File: src/rtl/pc_sequencer.sv
// ---------------------------------------------------------------------------
// pc_sequencer
//
// Multi-hart program counter sequencer. Holds one PC per hardware thread and
// issues one enabled hart per cycle in round-robin order. The issued hart's
// PC is presented to instruction fetch. On an issue cycle, that PC is updated
// from the trap vector, a redirect target, or the sequential next PC.
//
// Parameters
//   DATA_WIDTH    width of every PC and target
//   NUM_HARTS     number of hardware threads (>= 1, any value)
//   RESET_VECTOR  PC loaded into every hart on reset (truncated to DATA_WIDTH)
//
// Ports
//   i_clk          clock, all state updates on the rising edge
//   i_rst_n        synchronous active-low reset
//   i_stall        global stall: freezes all PCs and the hart pointer
//   i_hart_en      per-hart run enable (bit h = hart h eligible)
//   i_redirect     branch/jump taken for the issued hart
//   i_redirect_pc  branch/jump target
//   i_trap         trap raised by the issued instruction
//   i_trap_vector  trap handler address
//   o_pc           PC of the issued hart (registered)
//   o_hart_id      index of the issued hart (registered)
//   o_valid        issued slot is real (combinational)
//   o_misaligned   misaligned redirect on an issued slot (combinational)
// ---------------------------------------------------------------------------
module pc_sequencer #(
  parameter int          DATA_WIDTH   = 64,
  parameter int          NUM_HARTS    = 4,
  parameter logic [63:0] RESET_VECTOR = 64'h0,
  localparam int         HID_W        = (NUM_HARTS > 1) ? $clog2(NUM_HARTS) : 1
) (
  input  logic                  i_clk,
  input  logic                  i_rst_n,
  input  logic                  i_stall,
  input  logic [NUM_HARTS-1:0]  i_hart_en,
  input  logic                  i_redirect,
  input  logic [DATA_WIDTH-1:0] i_redirect_pc,
  input  logic                  i_trap,
  input  logic [DATA_WIDTH-1:0] i_trap_vector,
  output logic [DATA_WIDTH-1:0] o_pc,
  output logic [HID_W-1:0]      o_hart_id,
  output logic                  o_valid,
  output logic                  o_misaligned
);

  // One extra bit so that cur + k (k <= NUM_HARTS) never overflows before
  // the single conditional subtract that performs the modulo.
  localparam int               PTR_W     = HID_W + 1;
  localparam logic [PTR_W-1:0] HART_CNT  = PTR_W'(NUM_HARTS);
  localparam logic [DATA_WIDTH-1:0] RST_PC = RESET_VECTOR[DATA_WIDTH-1:0];

  logic [DATA_WIDTH-1:0] pc_q [NUM_HARTS];
  logic [DATA_WIDTH-1:0] pc_d [NUM_HARTS];
  logic [HID_W-1:0]      cur_q;
  logic [HID_W-1:0]      cur_d;
  logic [PTR_W-1:0]      cand;
  logic                  redirect_misaligned;

  // Outputs straight from registers: no combinational path from inputs.
  assign o_pc      = pc_q[cur_q];
  assign o_hart_id = cur_q;

  assign o_valid             = i_hart_en[cur_q] & ~i_stall;
  assign redirect_misaligned = i_redirect & ~i_trap & (i_redirect_pc[1:0] != 2'b00);
  assign o_misaligned        = o_valid & redirect_misaligned;

  // Round-robin pointer: search cur+1 .. cur+NUM_HARTS (cur itself last).
  // Walking k downward and overwriting leaves the nearest enabled hart, so
  // no early exit is needed. With NUM_HARTS = 1 every candidate is 0.
  always_comb begin
    // NOTE: every combinational output gets a default before any branch, so
    // no path leaves it unassigned and no latch is inferred.
    cur_d = cur_q;
    cand  = '0;
    if (!i_stall) begin
      for (int k = NUM_HARTS; k >= 1; k--) begin
        cand = {1'b0, cur_q} + PTR_W'(k);
        if (cand >= HART_CNT) cand = cand - HART_CNT;
        if (i_hart_en[cand[HID_W-1:0]]) cur_d = cand[HID_W-1:0];
      end
    end
  end

  // Only the issued hart's PC may change; targets are loaded verbatim.
  always_comb begin
    pc_d = pc_q;
    if (o_valid) begin
      if (i_trap || redirect_misaligned) begin
        pc_d[cur_q] = i_trap_vector;
      end else if (i_redirect) begin
        pc_d[cur_q] = i_redirect_pc;
      end else begin
        pc_d[cur_q] = pc_q[cur_q] + DATA_WIDTH'(4);
      end
    end
  end

  // NOTE: the PC file is small and every entry must start at the reset
  // vector, so unlike a RAM it is deliberately reset entry by entry.
  always_ff @(posedge i_clk) begin
    // NOTE: state is updated with non-blocking assignments so every flop
    // samples the pre-edge values regardless of statement order.
    if (!i_rst_n) begin
      for (int h = 0; h < NUM_HARTS; h++) pc_q[h] <= RST_PC;
      cur_q <= '0;
    end else begin
      pc_q  <= pc_d;
      cur_q <= cur_d;
    end
  end

endmodule

File: config.mk
export PLATFORM = ihp-sg13g2
export DESIGN_NAME = pc_sequencer
export DESIGN_NICKNAME = d
export VERILOG_FILES = /design/src/rtl/pc_sequencer.sv
export SDC_FILE = /design/constraint.sdc
export NUM_CORES = 1
export LEC_CHECK = 0
export BUFFER_PORTS_ARGS = -buffer_cell sg13g2_buf_2
export CAP_MARGIN = 10
export CORE_ASPECT_RATIO = 1.4
export CORE_MARGIN = 35
export CORE_UTILIZATION = 41
export CTS_CLUSTER_DIAMETER = 120
export DETAILED_ROUTE_END_ITERATION = 10
export GPL_ROUTABILITY_DRIVEN = 0
export SLEW_MARGIN = 25
export SYNTH_ARGS = -nofsm -noshare
export SYNTH_HDL_FRONTEND = slang
export SYNTH_SLANG_ARGS = --single-unit
File: constraint.sdc
create_clock -name i_clk -period 2.56 [get_ports i_clk]
set_input_delay 0 -clock i_clk [delete_from_list [all_inputs] [get_ports i_clk]]
set_output_delay 0 -clock i_clk [all_outputs]
set_load 0.01 [all_outputs]
# ---- After elaboration in Yosys (flattened, before gate mapping)
# Index checks and enable logic that the tools add are counted.
dict set report op_classes {
  addsub 9
  n_mul 0
  n_bitwise 7
  n_mux 32
  n_lt_le_gt_ge 11
  n_shift 0
  n_reduce_logical 5
  div_mod_pow 0
  n_eq_ne 0
}
# cell n
set ops {}
lappend ops {{256-bit bitwise mux} 3}
lappend ops {{256-bit 2-to-1 mux} 2}
lappend ops {{64-bit 2-to-1 mux} 3}
lappend ops {{64-bit binary-select mux with 2-bit select} 1}
lappend ops {{64-bit demux with 2-bit select} 1}
lappend ops {{64-bit by 3-bit adder with 64-bit output, second input constant} 1}
lappend ops {{2-bit 2-to-1 mux} 12}
lappend ops {{3-bit greater-or-equal comparator, second input constant} 5}
lappend ops {{2-bit by 3-bit < comparator with 1-bit output, second input constant} 5}
lappend ops {{1-bit binary-select mux with 2-bit select} 5}
lappend ops {{2-bit by 1-bit subtractor with 2-bit output, second input constant} 4}
lappend ops {{2-bit by 2-bit adder with 3-bit output, second input constant} 2}
lappend ops {{1-bit 2-to-1 mux} 5}
lappend ops {{1-bit bitwise AND} 4}
lappend ops {{4-bit nonzero test} 1}
lappend ops {{2-bit by 1-bit adder with 3-bit output, second input constant} 1}
lappend ops {{2-bit by 3-bit adder with 3-bit output, second input constant} 1}
lappend ops {{3-bit by 1-bit < comparator with 1-bit output, second input constant} 1}
lappend ops {{2-bit NOT with 3-bit output} 1}
lappend ops {{1-bit NOT} 2}
lappend ops {{2-bit AND reduction} 1}
lappend ops {{2-bit nonzero test} 1}
lappend ops {{1-bit logical AND} 1}
lappend ops {{1-bit logical OR} 1}
dict set report word_totals {
  mem_count 0
  output_inout_bits 68
  input_bits 137
  regBits 258
  mem_bits_rw 0
  latch_bits 0
  wordCells 69
  mem_bits_ro 0
}

# ---- Longest topological paths before layout
# Gate-level depths: netlist of run 1.
dict set report logic_depth {
  word_depth 10
  mapped_depth 15
  mapped_depth_nobuf 7
}

# ---- Least setup slack after synthesis of run 1
# No wires, ideal clock.
dict set report synth_path {
  kind {reg-to-reg}
  startpoint {reg cur_q[1], in the netlist o_hart_id[1]}
  endpoint {reg pc_q[127] (netlist bit)}
  setup_slack_ns 0.515
  path_buffers 7
  required_time_ns 2.422
  synth_period_minus_slack_ns 2.045
  setup_ns 0.138
  stages_incl_launch_ff 15
  arrival_ns 1.906
  cell_sequence {dfrbpq_1 buf_8 buf_16 buf_16 buf_16 buf_16 mux4_1 buf_2 nand3_1 nor4_2 buf_4 nand4_1 nor4_1 mux2_2 a221oi_1}
}
dict set report synth_via {
  elab_chain_cells 8
  elab_cells_between_ends 18
  cone_classes {1 x add/sub; 2 x order compare; 12 x mux; 2 x bitwise; 1 x reduce/logical}
}
# element line
set synth_rtl {}
lappend synth_rtl {{from (decl)} 56} ;# logic [HID_W-1:0] cur_q;
lappend synth_rtl {{from (signal assigned)} 110} ;# cur_q <= cur_d;
lappend synth_rtl {{2-bit NOT with 3-bit output} n/a}
lappend synth_rtl {{64-bit binary-select mux with 2-bit select} n/a}
lappend synth_rtl {{64-bit 2-to-1 mux (2 in a row)} n/a}
lappend synth_rtl {{named net o_pc[51]} 42} ;# output logic [DATA_WIDTH-1:0] o_pc,
lappend synth_rtl {{64-bit by 3-bit adder with 64-bit output} 95} ;# pc_d[cur_q] = pc_q[cur_q] + DATA_WIDTH'(4);
lappend synth_rtl {{256-bit bitwise mux} 95}
lappend synth_rtl {{256-bit 2-to-1 mux} 92} ;# end else if (i_redirect) begin
lappend synth_rtl {{256-bit 2-to-1 mux} 90} ;# if (i_trap || redirect_misaligned) begin
lappend synth_rtl {{to (signal assigned)} 109} ;# pc_q <= pc_d;
lappend synth_rtl {{to (decl)} 54} ;# logic [DATA_WIDTH-1:0] pc_q [NUM_HARTS];
# The timed path passes the listed nets, and every way through them passes these cells. The select of a mux whose other input is x is not followed.
# A chain may end at the register's enable or synchronous reset.

# ---- Worst setup path after layout of run 1
dict set report layout_path {
  startpoint {reg cur_q[0], in the netlist o_hart_id[0]}
  endpoint {reg pc_q[254] (netlist bit)}
}
dict set report layout_via {
  elab_chain_cells 8
  elab_cells_between_ends 18
  cone_classes {1 x add/sub; 2 x order compare; 12 x mux; 2 x bitwise; 1 x reduce/logical}
}
# element line
set layout_rtl {}
lappend layout_rtl {{2-bit NOT with 3-bit output (not written as such)} {91, 93, 95}}
lappend layout_rtl {{64-bit binary-select mux with 2-bit select (tied with other cells)} 95}
lappend layout_rtl {{64-bit 2-to-1 mux (not written as such) or 1-bit logical AND (tied branches)} {95, 91, 93}}
lappend layout_rtl {{64-bit 2-to-1 mux, on equally long branches} {95, 91, 93}}
lappend layout_rtl {{64-bit by 3-bit adder with 64-bit output or 64-bit demux with 2-bit select (tied branches)} {95, 91, 93}}
lappend layout_rtl {{256-bit bitwise mux, on equally long branches} {95, 93}}
lappend layout_rtl {{256-bit 2-to-1 mux} 92}
lappend layout_rtl {{256-bit 2-to-1 mux} 90}
# Parallel ways exist; a longest one is shown, timed or not. The select of a mux whose other input is x is not followed.

==> run metrics, run 1 <==
status complete, no violations; Critical Path RT ~2700 ps; Yosys cell types 37; pins over their fanout limit 0; max-slew violations 0; Critical R2R Capture pc_q[254]; Placed Instances between 2k and 2.5k; drt via density roughly 6.6; FP Rows 83; Nets ~2.5k; pin count of the biggest net entering global routing 9; Die W slightly below 300 um; # setup viols final 0; top cells by area, synth dfrbpq_1 (43%), o21ai_1 (8.7%), mux4_1 (8.4%), a21oi_1 (7.3%), buf_1 (4.3%); Synth Flop Type dfrbpq_1; post-DR wirelength/cell 34.9 um; fin worst setup slack ~100 ps; setup_tns 0 ps; CP startpoint kind flip-flop; most frequent cells in the layout o21ai_1 (283), dfrbpq_1 (258), tiehi (258); final setup skew between 5 and 6 ps; Final period util 96.1%; #FFs+latches synth approximately 260; Max rail drop VDD about 0.0076 V; Worst Path Arrival ~2600 ps; die height around 390 um; CTS tree built; cell taking the most area after synthesis dfrbpq_1; top-area cell type share of the netlist area 42.6%; Synth Instances between 1.5k and 2k; max-cap violation count 0; total CTS buffers 42; post-synthesis sequential area ratio roughly 43%; Pre-Repair DR Iteration Count 5; Antenna Cells 0; grt ovf 0; Setup crit start o_hart_id[0]; R2R depth 12; Worst Hold Depth 3; Hold Path Sink pc_q[28]; final WL between 80,000 and 90,000 um; worst-path fanout max 8; clock slew at reported path FFs roughly 30 ps; fin area 0.0355 mm^2; root buf cell buf_16; CTS max path bufs 3; die area ~0.12 mm^2; slew margin rel. 79.5%; PwrDens approximately 340 mW/mm^2; clock latency on the worst-skew pair 270 ps; Hold Fails Final Rpt 0; worst slack at placement -117 ps; crit path time final 2460 ps; Buffers on Ports between 200 and 250; vias in the first global route ~16k; CTS HTree Levels 3; Worst-Margin Slew approximately 510 ps; Lkg Pwr between 2000 and 2500 nW; critical path class reg -> reg; Initial Util between 40% and 50%; mean cell area of the mapped netlist between 15 and 20 um^2; FF-to-FF setup slack approximately 100 ps; overall routing resource usage a little under a tenth; fin cells approximately 2.4k; overall power ~12 mW; core area 0.0712 mm^2; dpl hpwl just under 70,000 um; Area growth syn-to-layout 19.6%; hold_sp i_trap_vector[28]; share of post-route cells with drive strength above 1 around 14%; Max Freq between 400 and 500 MHz; DR DRC count 0; Synth Warn # 1; Min-Delay Path Class in -> reg; first-pass GRT wire length between 100,000 and 150,000 um; clk sinks between 200 and 300; tap cells 0; worst r2r src o_hart_id[0]; via count ~16k; Critical Path Sink Type flip-flop; commonest non-fill, non-tap cell in the layout o21ai_1; post-synthesis cell area around 0.030 mm^2; DR iter-0 viols 1,009; DP Area approximately 0.033 mm^2; FILL cells slightly above 4k; I/O pin cnt about 210; initial antenna violation count 0; antenna-violating nets left 0
==> layout make-up <==
| class | count | area (um^2) | area share (%) |
|---|---|---|---|
| Clock buffer | 50 | 2270 | 6.39 |
| Tie cell | 258 | 1870 | 5.28 |
| Timing Repair Buffer | 506 | 4400 | 12.4 |
| Inverter | 37 | 201 | 0.568 |
| Sequential cell | 258 | 12600 | 35.6 |
| Multi-Input combinational cell | 1284 | 14100 | 39.7 |
==> cell families (layout without fill, tap and decap cells) <==
logic type	Yosys count	in the layout	synth area share [%]
and+or+nand+nor	631	631	19.9
AOI/OAI and AO/OA	557	557	17.6
buffers and inverters	323	593	9.90
DFF	258	258	42.6
muxes	76	76	9.03
xor gates and xnor gates	20	20	0.979
other	1	258	0.0245
==> stage by stage <==
stage                     hold WS, ps  util [%]
after detailed placement          220      46.1
after global placement            219      46.1
after floorplan                   134         -
after global routing             9.89      49.8
final                            41.4      49.8
after CTS                       0.401      49.6
==> registers in the layout (all words and copies together) (netlist names) <==
| signal | count |
|---|---|
| pc_q | 256 |
| o_hart_id | 2 |
==> cell usage after synthesis (all sizes together), types with 13 or more instances <==
library cell    n
and2           77
nand4          33
nand2         133
and4           30
nor3           37
o21ai         283
and3           26
nand2b         28
mux4           65
nor4           22
nand3         127
nand3b         13
buf           286
a21oi         238
dfrbpq        258
inv            37
nor2           83
a221oi         22
==> worst max-delay path: stages, from the launching register on <==
cell      delay [ps]
dfrbpq_1         200
buf_8            110
buf_4            130
buf_2            160
buf_1            130
mux4_1           170
and3_2           230
nand4_1          220
nor4_2           170
buf_2            190
nand3_1          100
a221oi_1         350
a21oi_1          140
==> report_power, final <==
group          switching (mW)  total, mW  internal (mW)
clock network            1.35       4.19           2.84
logic                    1.16       2.11          0.953
registers              0.0849       5.87           5.78
==> how the worst max path moves through the flow <==
| stage | end |
|---|---|
| after floorplan | pc_q[127] |
| after global placement | pc_q[143] |
| after detailed placement | pc_q[143] |
| after CTS | pc_q[154] |
| after global routing | pc_q[154] |
| final | pc_q[254] |
==> what timing repair did <==
action,CTS,global route
resized for setup,0,6
hold buffers,12,0
pin swaps,1,4
setup buffers,3,13
setup endpoints to repair,10,33
hold endpoints to repair,26,0
gates cloned,0,0
==> routing by layer <==
metal	global-route usage (%)	vias to the layer above	part of all wire, %	wire length (um)
Metal3	15.9	560	48	40300
Metal4	0.345	24	4.7	3940
Metal5	0.121	-	0.53	444
Metal1	-	7663	-	-
Metal2	20.8	7476	46	38800
Power figures use the tool's default switching activity.
==> run 2: changes to the inputs <==
--- a/config.mk
+++ b/config.mk
@@ -11,3 +11,3 @@
 export CORE_MARGIN = 35
-export CORE_UTILIZATION = 41
+export CORE_UTILIZATION = 64
 export CTS_CLUSTER_DIAMETER = 120
@@ -15,2 +15,3 @@
 export GPL_ROUTABILITY_DRIVEN = 0
+export PLACE_DENSITY = 0.88
 export SLEW_MARGIN = 25
==> constraint.sdc (replaced) <==
create_clock -name i_clk -period 3.1 [get_ports i_clk]
set_input_delay 0.62 -clock i_clk [delete_from_list [all_inputs] [get_ports i_clk]]
set_output_delay 0.62 -clock i_clk [all_outputs]
set_load 0.01 [all_outputs]
==> run 2 against run 1 <==
Effect of this change:
- utilization rose by 27 points
- clock power shrank 24%
- register-to-register slack better by 80 ps
- die area is 29% lower
- via count is 5.9% higher
- largest cell class unchanged
- largest power group unchanged
==> run metrics, run 2 (same netlist as run 1, synthesis figures left out) <==
status complete, no violations (unchanged); Lkg Pwr 897 nW (was 2420 nW); I/O pin cnt 205 (unchanged); clock slew at reported path FFs 30 ps (about the same); antenna-violating nets left 0 (unchanged); post_cts resized 0 (unchanged); P_sw 2.08 mW (was 2.60 mW); number of flip-flops in the largest register 256 (unchanged); # setup viols final 0 (unchanged); post-CTS setup buffer count 0 (was 3); clk sinks 258 (unchanged); initial antenna violation count 0 (unchanged); RSZ-0062 raised after global routing no; die height 325 um (was 388 um); Clk pwr share 32.7% (was 34.4%); via count 16.6k (was 15.7k); DR iter-0 viols 1,706 (was 1,009); max-cap violation count 0 (unchanged); total CTS buffers 42 (unchanged); Internal Pwr Total 7.65 mW (was 9.57 mW); final setup skew 9.60 ps (was 5.79 ps); wire length on Metal2 38,700 um (was 38,800 um); tap cells 0 (unchanged); PwrDens 282 mW/mm^2 (was 343 mW/mm^2); final WL 82,200 um (was 83,400 um); max-slew violations 0 (unchanged); Hold Fails Final Rpt 0 (unchanged); CTS tree built (unchanged); Max Freq 343 MHz (was 406 MHz); critical path class reg -> reg (unchanged); FILL cells 1,863 (was 4,135); root buf cell buf_8 (was buf_16); Critical Path Sink Type flip-flop (unchanged); CTS HTree Levels 3 (unchanged); vias in the first global route 15.6k (was 15.8k); first-pass GRT wire length 120,000 um (was 121,000 um); Metal3 WL 32,700 um (was 40,300 um); Initial Util 65.5% (was 41.6%); Nets 2,467 (was 2,524); Max rail drop VDD 0.00361 V (was 0.00759 V); FP Rows 66 (was 83); Pre-Repair DR Iteration Count 6 (was 5); overall routing resource usage 12.8% (was 9.18%); crit path time final 2920 ps (was 2460 ps); dpl hpwl 64,400 um (was 67,600 um); DR DRC count 0 (unchanged); Reg with most FFs pc_q (unchanged); worst-path fanout max 8 (unchanged); fin worst setup slack 182 ps (was 99.6 ps); crit-path most repeated cell buf_1 (was buf_2); grt ovf 0 (unchanged); Critical Path RT 3270 ps (was 2680 ps); Worst Path Arrival 3090 ps (was 2580 ps); hold-fix buffers at CTS 0 (was 12); fin util 76.4% (was 49.8%); CP startpoint kind flip-flop (unchanged); Metal4 wire length 10,500 um (was 3940 um); Logic pwr share 17.4% (about the same); drt via density 7.13 (was 6.57); Buffers on Ports 204 (unchanged); CTS max path bufs 3 (unchanged); Antenna Cells 0 (unchanged); CP peak stage delay 350 ps (about the same); clock latency on the worst-skew pair 310 ps (was 270 ps); Min-Delay Path Class reg -> reg (was in -> reg); slew margin rel. 75.6% (was 79.5%); overall power 9.74 mW (was 12.2 mW); Worst-Margin Slew 612 ps (was 514 ps); worst slack at placement 298 ps (was -117 ps); pin count of the biggest net entering global routing 9 (unchanged); die area 0.0818 mm^2 (was 0.115 mm^2); share of post-route cells with drive strength above 1 12.8% (was 13.7%); setup_tns 0 ps (unchanged); post-DR wirelength/cell 35.2 um (was 34.9 um); Area growth syn-to-layout 16.6% (was 19.6%); pins over their fanout limit 0 (unchanged); CP max-delay cell dfrbpq_1 (was a221oi_1); commonest non-fill, non-tap cell in the layout o21ai_1 (unchanged); Die W 252 um (was 297 um); Flop pwr share 49.9% (was 48.2%); most frequent cells in the layout o21ai_1 (283), dfrbpq_1 (258), tiehi (258) (unchanged); Final period util 94.1% (was 96.1%); core area 0.0453 mm^2 (was 0.0712 mm^2); Net Sw Frac 21.4% (was 21.3%); ordered cell list for the critical path buf_8, buf_2, buf_1, mux4_1, nand3_1, nor4_2, buf_1, buf_1, nand4_1, nor2_1, xnor2_1, a221oi_1 (was buf_8, buf_4, buf_2, buf_1, mux4_1, and3_2, nand4_1, nor4_2, buf_2, nand3_1, a221oi_1, a21oi_1)
==> run 2: cell count changes in the layout (fill, tap and decap cells not counted), sizes merged <==
cell	before	now
buf	544	499
dlygate4sd3	12	0
==> run 2: worst paths after layout <==
kind / startpoint / end / slack [ps] / depth (start not counted)
max: o_hart_id[0] / pc_q[252] / 180 / 12
min: pc_q[57] / pc_q[57] / 290 / 2
max reg2reg: o_hart_id[0] / pc_q[252] / 180 / 12
min reg2reg: pc_q[57] / pc_q[57] / 290 / 2
==> run 2: final cells by class <==
cell class | count | area [um^2] | area share (%)
Sequential cell | 258 | 12600 | 36.6
Multi-Input combinational cell | 1284 | 14100 | 40.7
Inverter | 37 | 201 | 0.582
Clock buffer | 50 | 2070 | 5.99
Timing Repair Buffer | 449 | 3720 | 10.7
Tie cell | 258 | 1870 | 5.42
==> run 2: worst max-delay path, delay by kind of cell (launching register included) <==
kind                   cells  cell delay (ps)
AO/OA/AOI/OAI              1              130
flip-flops                 1              350
multiplexers               1              260
buffers and inverters      5             1130
AND/OR/NAND/NOR            4              820
XOR/XNOR                   1               90
==> run 2: power by group through the flow <==
stage	Combinational, mW	Sequential, mW	Clock (mW)
2_1_floorplan	1.23	4.86	0
3_3_place_gp	1.60	4.88	0
3_5_place_dp	1.64	4.89	0
4_1_cts	1.66	4.86	3.17
5_1_grt	1.80	4.87	3.29
6_report	1.69	4.86	3.18
==> run 2: per-stage QoR <==
| stage | cell area, um^2 | std cells | hold WS, ps |
|---|---|---|---|
| after global placement | 32500 | 2286 | 275 |
| after floorplan | 31500 | 2123 | 266 |
| after detailed placement | 32500 | 2286 | 284 |
| final | 34600 | 2336 | 292 |
| after CTS | 34600 | 2336 | 291 |
| after global routing | 34600 | 2336 | 308 |
==> run 2: routing by layer <==
metal / track usage (%) / up-vias / share of wire [%]
Metal3: 17.9 / 1298 / 40
Metal1: - / 7543 / -
Metal5: 0.00855 / - / 0.34
Metal4: 2.32 / 45 / 13
Metal2: 32.4 / 7762 / 47
==> run 3: changes to the inputs <==
RECOVER_POWER = 50   (was default)
==> run 3 against run 2 <==
Effect of this change:
- utilization down 0.31 points
- clock skew is 0.88 ps higher
- cell count stayed put
- worst hold slack better by 1.7 ps
- wire length hardly changed
- largest power group unchanged
- register-to-register slack lost 50 ps
- count of clock-buffer cells in the layout is the same
- global-route usage is the same
- flip-flop and latch count unchanged
- critical path depth down 1
==> run metrics, run 3 (same netlist as run 1, synthesis figures left out) <==
Setup crit start o_hart_id[0] (unchanged); Critical Path RT 3280 ps (was 3270 ps); Max Freq 337 MHz (was 343 MHz); slew margin rel. 76.3% (was 75.6%); Flop pwr share 50.1% (was 49.9%); worst-path fanout max 8 (unchanged); total CTS buffers 42 (unchanged); Metal4 wire length 10,500 um (about the same); Reg with most FFs pc_q (unchanged); CP peak stage delay 440 ps (was 350 ps); overall routing resource usage 12.8% (unchanged); Lkg Pwr 896 nW (was 897 nW); hold_sp pc_q[153] (was pc_q[57]); clock slew at reported path FFs 30 ps (about the same); drt via density 7.13 (about the same); max-slew violations 0 (unchanged); setup_tns 0 ps (unchanged); Worst-Margin Slew 594 ps (was 612 ps); register area 0.0126 mm^2 (unchanged); Net Sw Frac 21.4% (about the same); Metal3 Resource Use GR 17.9% (unchanged); post-CTS setup buffer count 0 (unchanged); Logic pwr share 17.2% (was 17.4%); CTS max path bufs 3 (unchanged); I/O pin cnt 205 (unchanged); Final period util 95.7% (was 94.1%); Hold Fails Final Rpt 0 (unchanged); Min-Delay Path Class reg -> reg (unchanged); max-cap violation count 0 (unchanged); Initial Util 65.5% (unchanged); commonest non-fill, non-tap cell in the layout o21ai_1 (unchanged); fin area 0.0344 mm^2 (was 0.0346 mm^2); hold-fix buffers at CTS 0 (unchanged); wire length on Metal2 38,700 um (about the same); DR iter-0 viols 1,648 (was 1,706); overall power 9.71 mW (was 9.74 mW); CP max-delay cell nor4_2 (was dfrbpq_1); Max rail drop VDD 0.00359 V (was 0.00361 V); FP Rows 66 (unchanged); Pre-Repair DR Iteration Count 5 (was 6); DR DRC count 0 (unchanged); die area 0.0818 mm^2 (unchanged); FILL cells 1,899 (was 1,863); critical path class reg -> reg (unchanged); final setup skew 10.5 ps (was 9.60 ps); Worst Path Arrival 3150 ps (was 3090 ps); PwrDens 282 mW/mm^2 (about the same); pin count of the biggest net entering global routing 9 (unchanged); Buffers on Ports 204 (unchanged); number of flip-flops in the largest register 256 (unchanged); Internal Pwr Total 7.63 mW (was 7.65 mW); most frequent cells in the layout o21ai_1 (283), buf_1 (281), dfrbpq_1 (258), tiehi (258), a21oi_1 (238) (was o21ai_1 (283), dfrbpq_1 (258), tiehi (258)); DP Area 0.0325 mm^2 (unchanged); core area 0.0453 mm^2 (unchanged); Antenna Cells 0 (unchanged); final WL 82,300 um (was 82,200 um); vias in the first global route 15.6k (unchanged); pins over their fanout limit 0 (unchanged); Metal2 track demand over resource 32.4% (unchanged); Metal4 Usage GRT 2.32% (unchanged); post-DR wirelength/cell 35.2 um (about the same); ordered cell list for the critical path buf_8, buf_1, buf_8, mux4_1, and4_1, nand4_1, nor4_2, buf_1, mux2_1, o21ai_1, nor2b_1 (was buf_8, buf_2, buf_1, mux4_1, nand3_1, nor4_2, buf_1, buf_1, nand4_1, nor2_1, xnor2_1, a221oi_1); Nets 2,467 (unchanged); die height 325 um (unchanged); via count 16.7k (was 16.6k); tap cells 0 (unchanged); # setup viols final 0 (unchanged); CTS HTree Levels 3 (unchanged); CTS tree built (unchanged); worst r2r src o_hart_id[0] (unchanged); Fin Hold WS 293 ps (was 292 ps); post_cts resized 0 (unchanged); busiest grt layer Metal2 (unchanged); status complete, no violations (unchanged); root buf cell buf_8 (unchanged); Clk pwr share 32.7% (about the same); share of post-route cells with drive strength above 1 9.85% (was 12.8%); clock latency on the worst-skew pair 320 ps (was 310 ps); P_sw 2.08 mW (about the same); Die W 252 um (unchanged); CP startpoint kind flip-flop (unchanged); RSZ-0062 raised after global routing no (unchanged); dpl hpwl 64,400 um (unchanged); grt ovf 0 (unchanged); Area growth syn-to-layout 16.1% (was 16.6%); initial antenna violation count 0 (unchanged); antenna-violating nets left 0 (unchanged); first-pass GRT wire length 120,000 um (unchanged); crit path time final 2970 ps (was 2920 ps); multi-input logic area 0.0141 mm^2 (about the same); Metal3 WL 32,900 um (was 32,700 um); clk sinks 258 (unchanged); Critical Path Sink Type flip-flop (unchanged)
==> run 3: cell types whose count changed in the layout (fill, tap and decap cells not counted) <==
cell,delta
buf_1,+65
buf_2,-65
nor3_1,+3
nor3_2,-3
==> run 3: power groups by stage <==
| stage | Combinational (mW) | Clock, mW | Sequential (mW) |
|---|---|---|---|
| finish | 1.67 | 3.18 | 4.86 |
| global route | 1.78 | 3.29 | 4.87 |
| CTS | 1.66 | 3.17 | 4.86 |
| detailed placement | 1.64 | 0 | 4.89 |
| global placement | 1.60 | 0 | 4.88 |
| floorplan | 1.23 | 0 | 4.86 |
==> run 3: layout make-up <==
class	count	area share [%]
flip-flops and latches	258	36.7
multi-input cells	1284	40.8
inverters	37	0.585
tie cells	258	5.44
repair buffers	449	10.4
clock buffers	50	6.02
==> run 3: final timing paths <==
check,depth (start not counted),to,slack (ps)
setup reg to reg,11,pc_q[173],130
hold reg to reg,2,pc_q[153],290
setup / recovery,11,pc_q[173],130
hold / removal,2,pc_q[153],290
==> run 3: per-stage QoR <==
stage | worst slack (ps) | instances | util, %
floorplan | 932 | 2123 | -
global placement | 387 | 2286 | 71.8
detailed placement | 298 | 2286 | 71.8
CTS | 269 | 2336 | 76.4
global route | 21.2 | 2336 | 76.1
finish | 133 | 2336 | 76.1
==> run 3: routing by layer <==
layer	part of all wire [%]	up-vias
Metal3	40	1273
Metal5	0.15	-
Metal4	13	18
Metal1	-	7542
Metal2	47	7821
==> run 3: worst max-delay path, delay by kind of cell (launching register included) <==
kind,cells,cell delay (ps)
simple gates,4,1130
compound gates,1,120
flops,1,350
buf+inv,4,820
mux,2,420
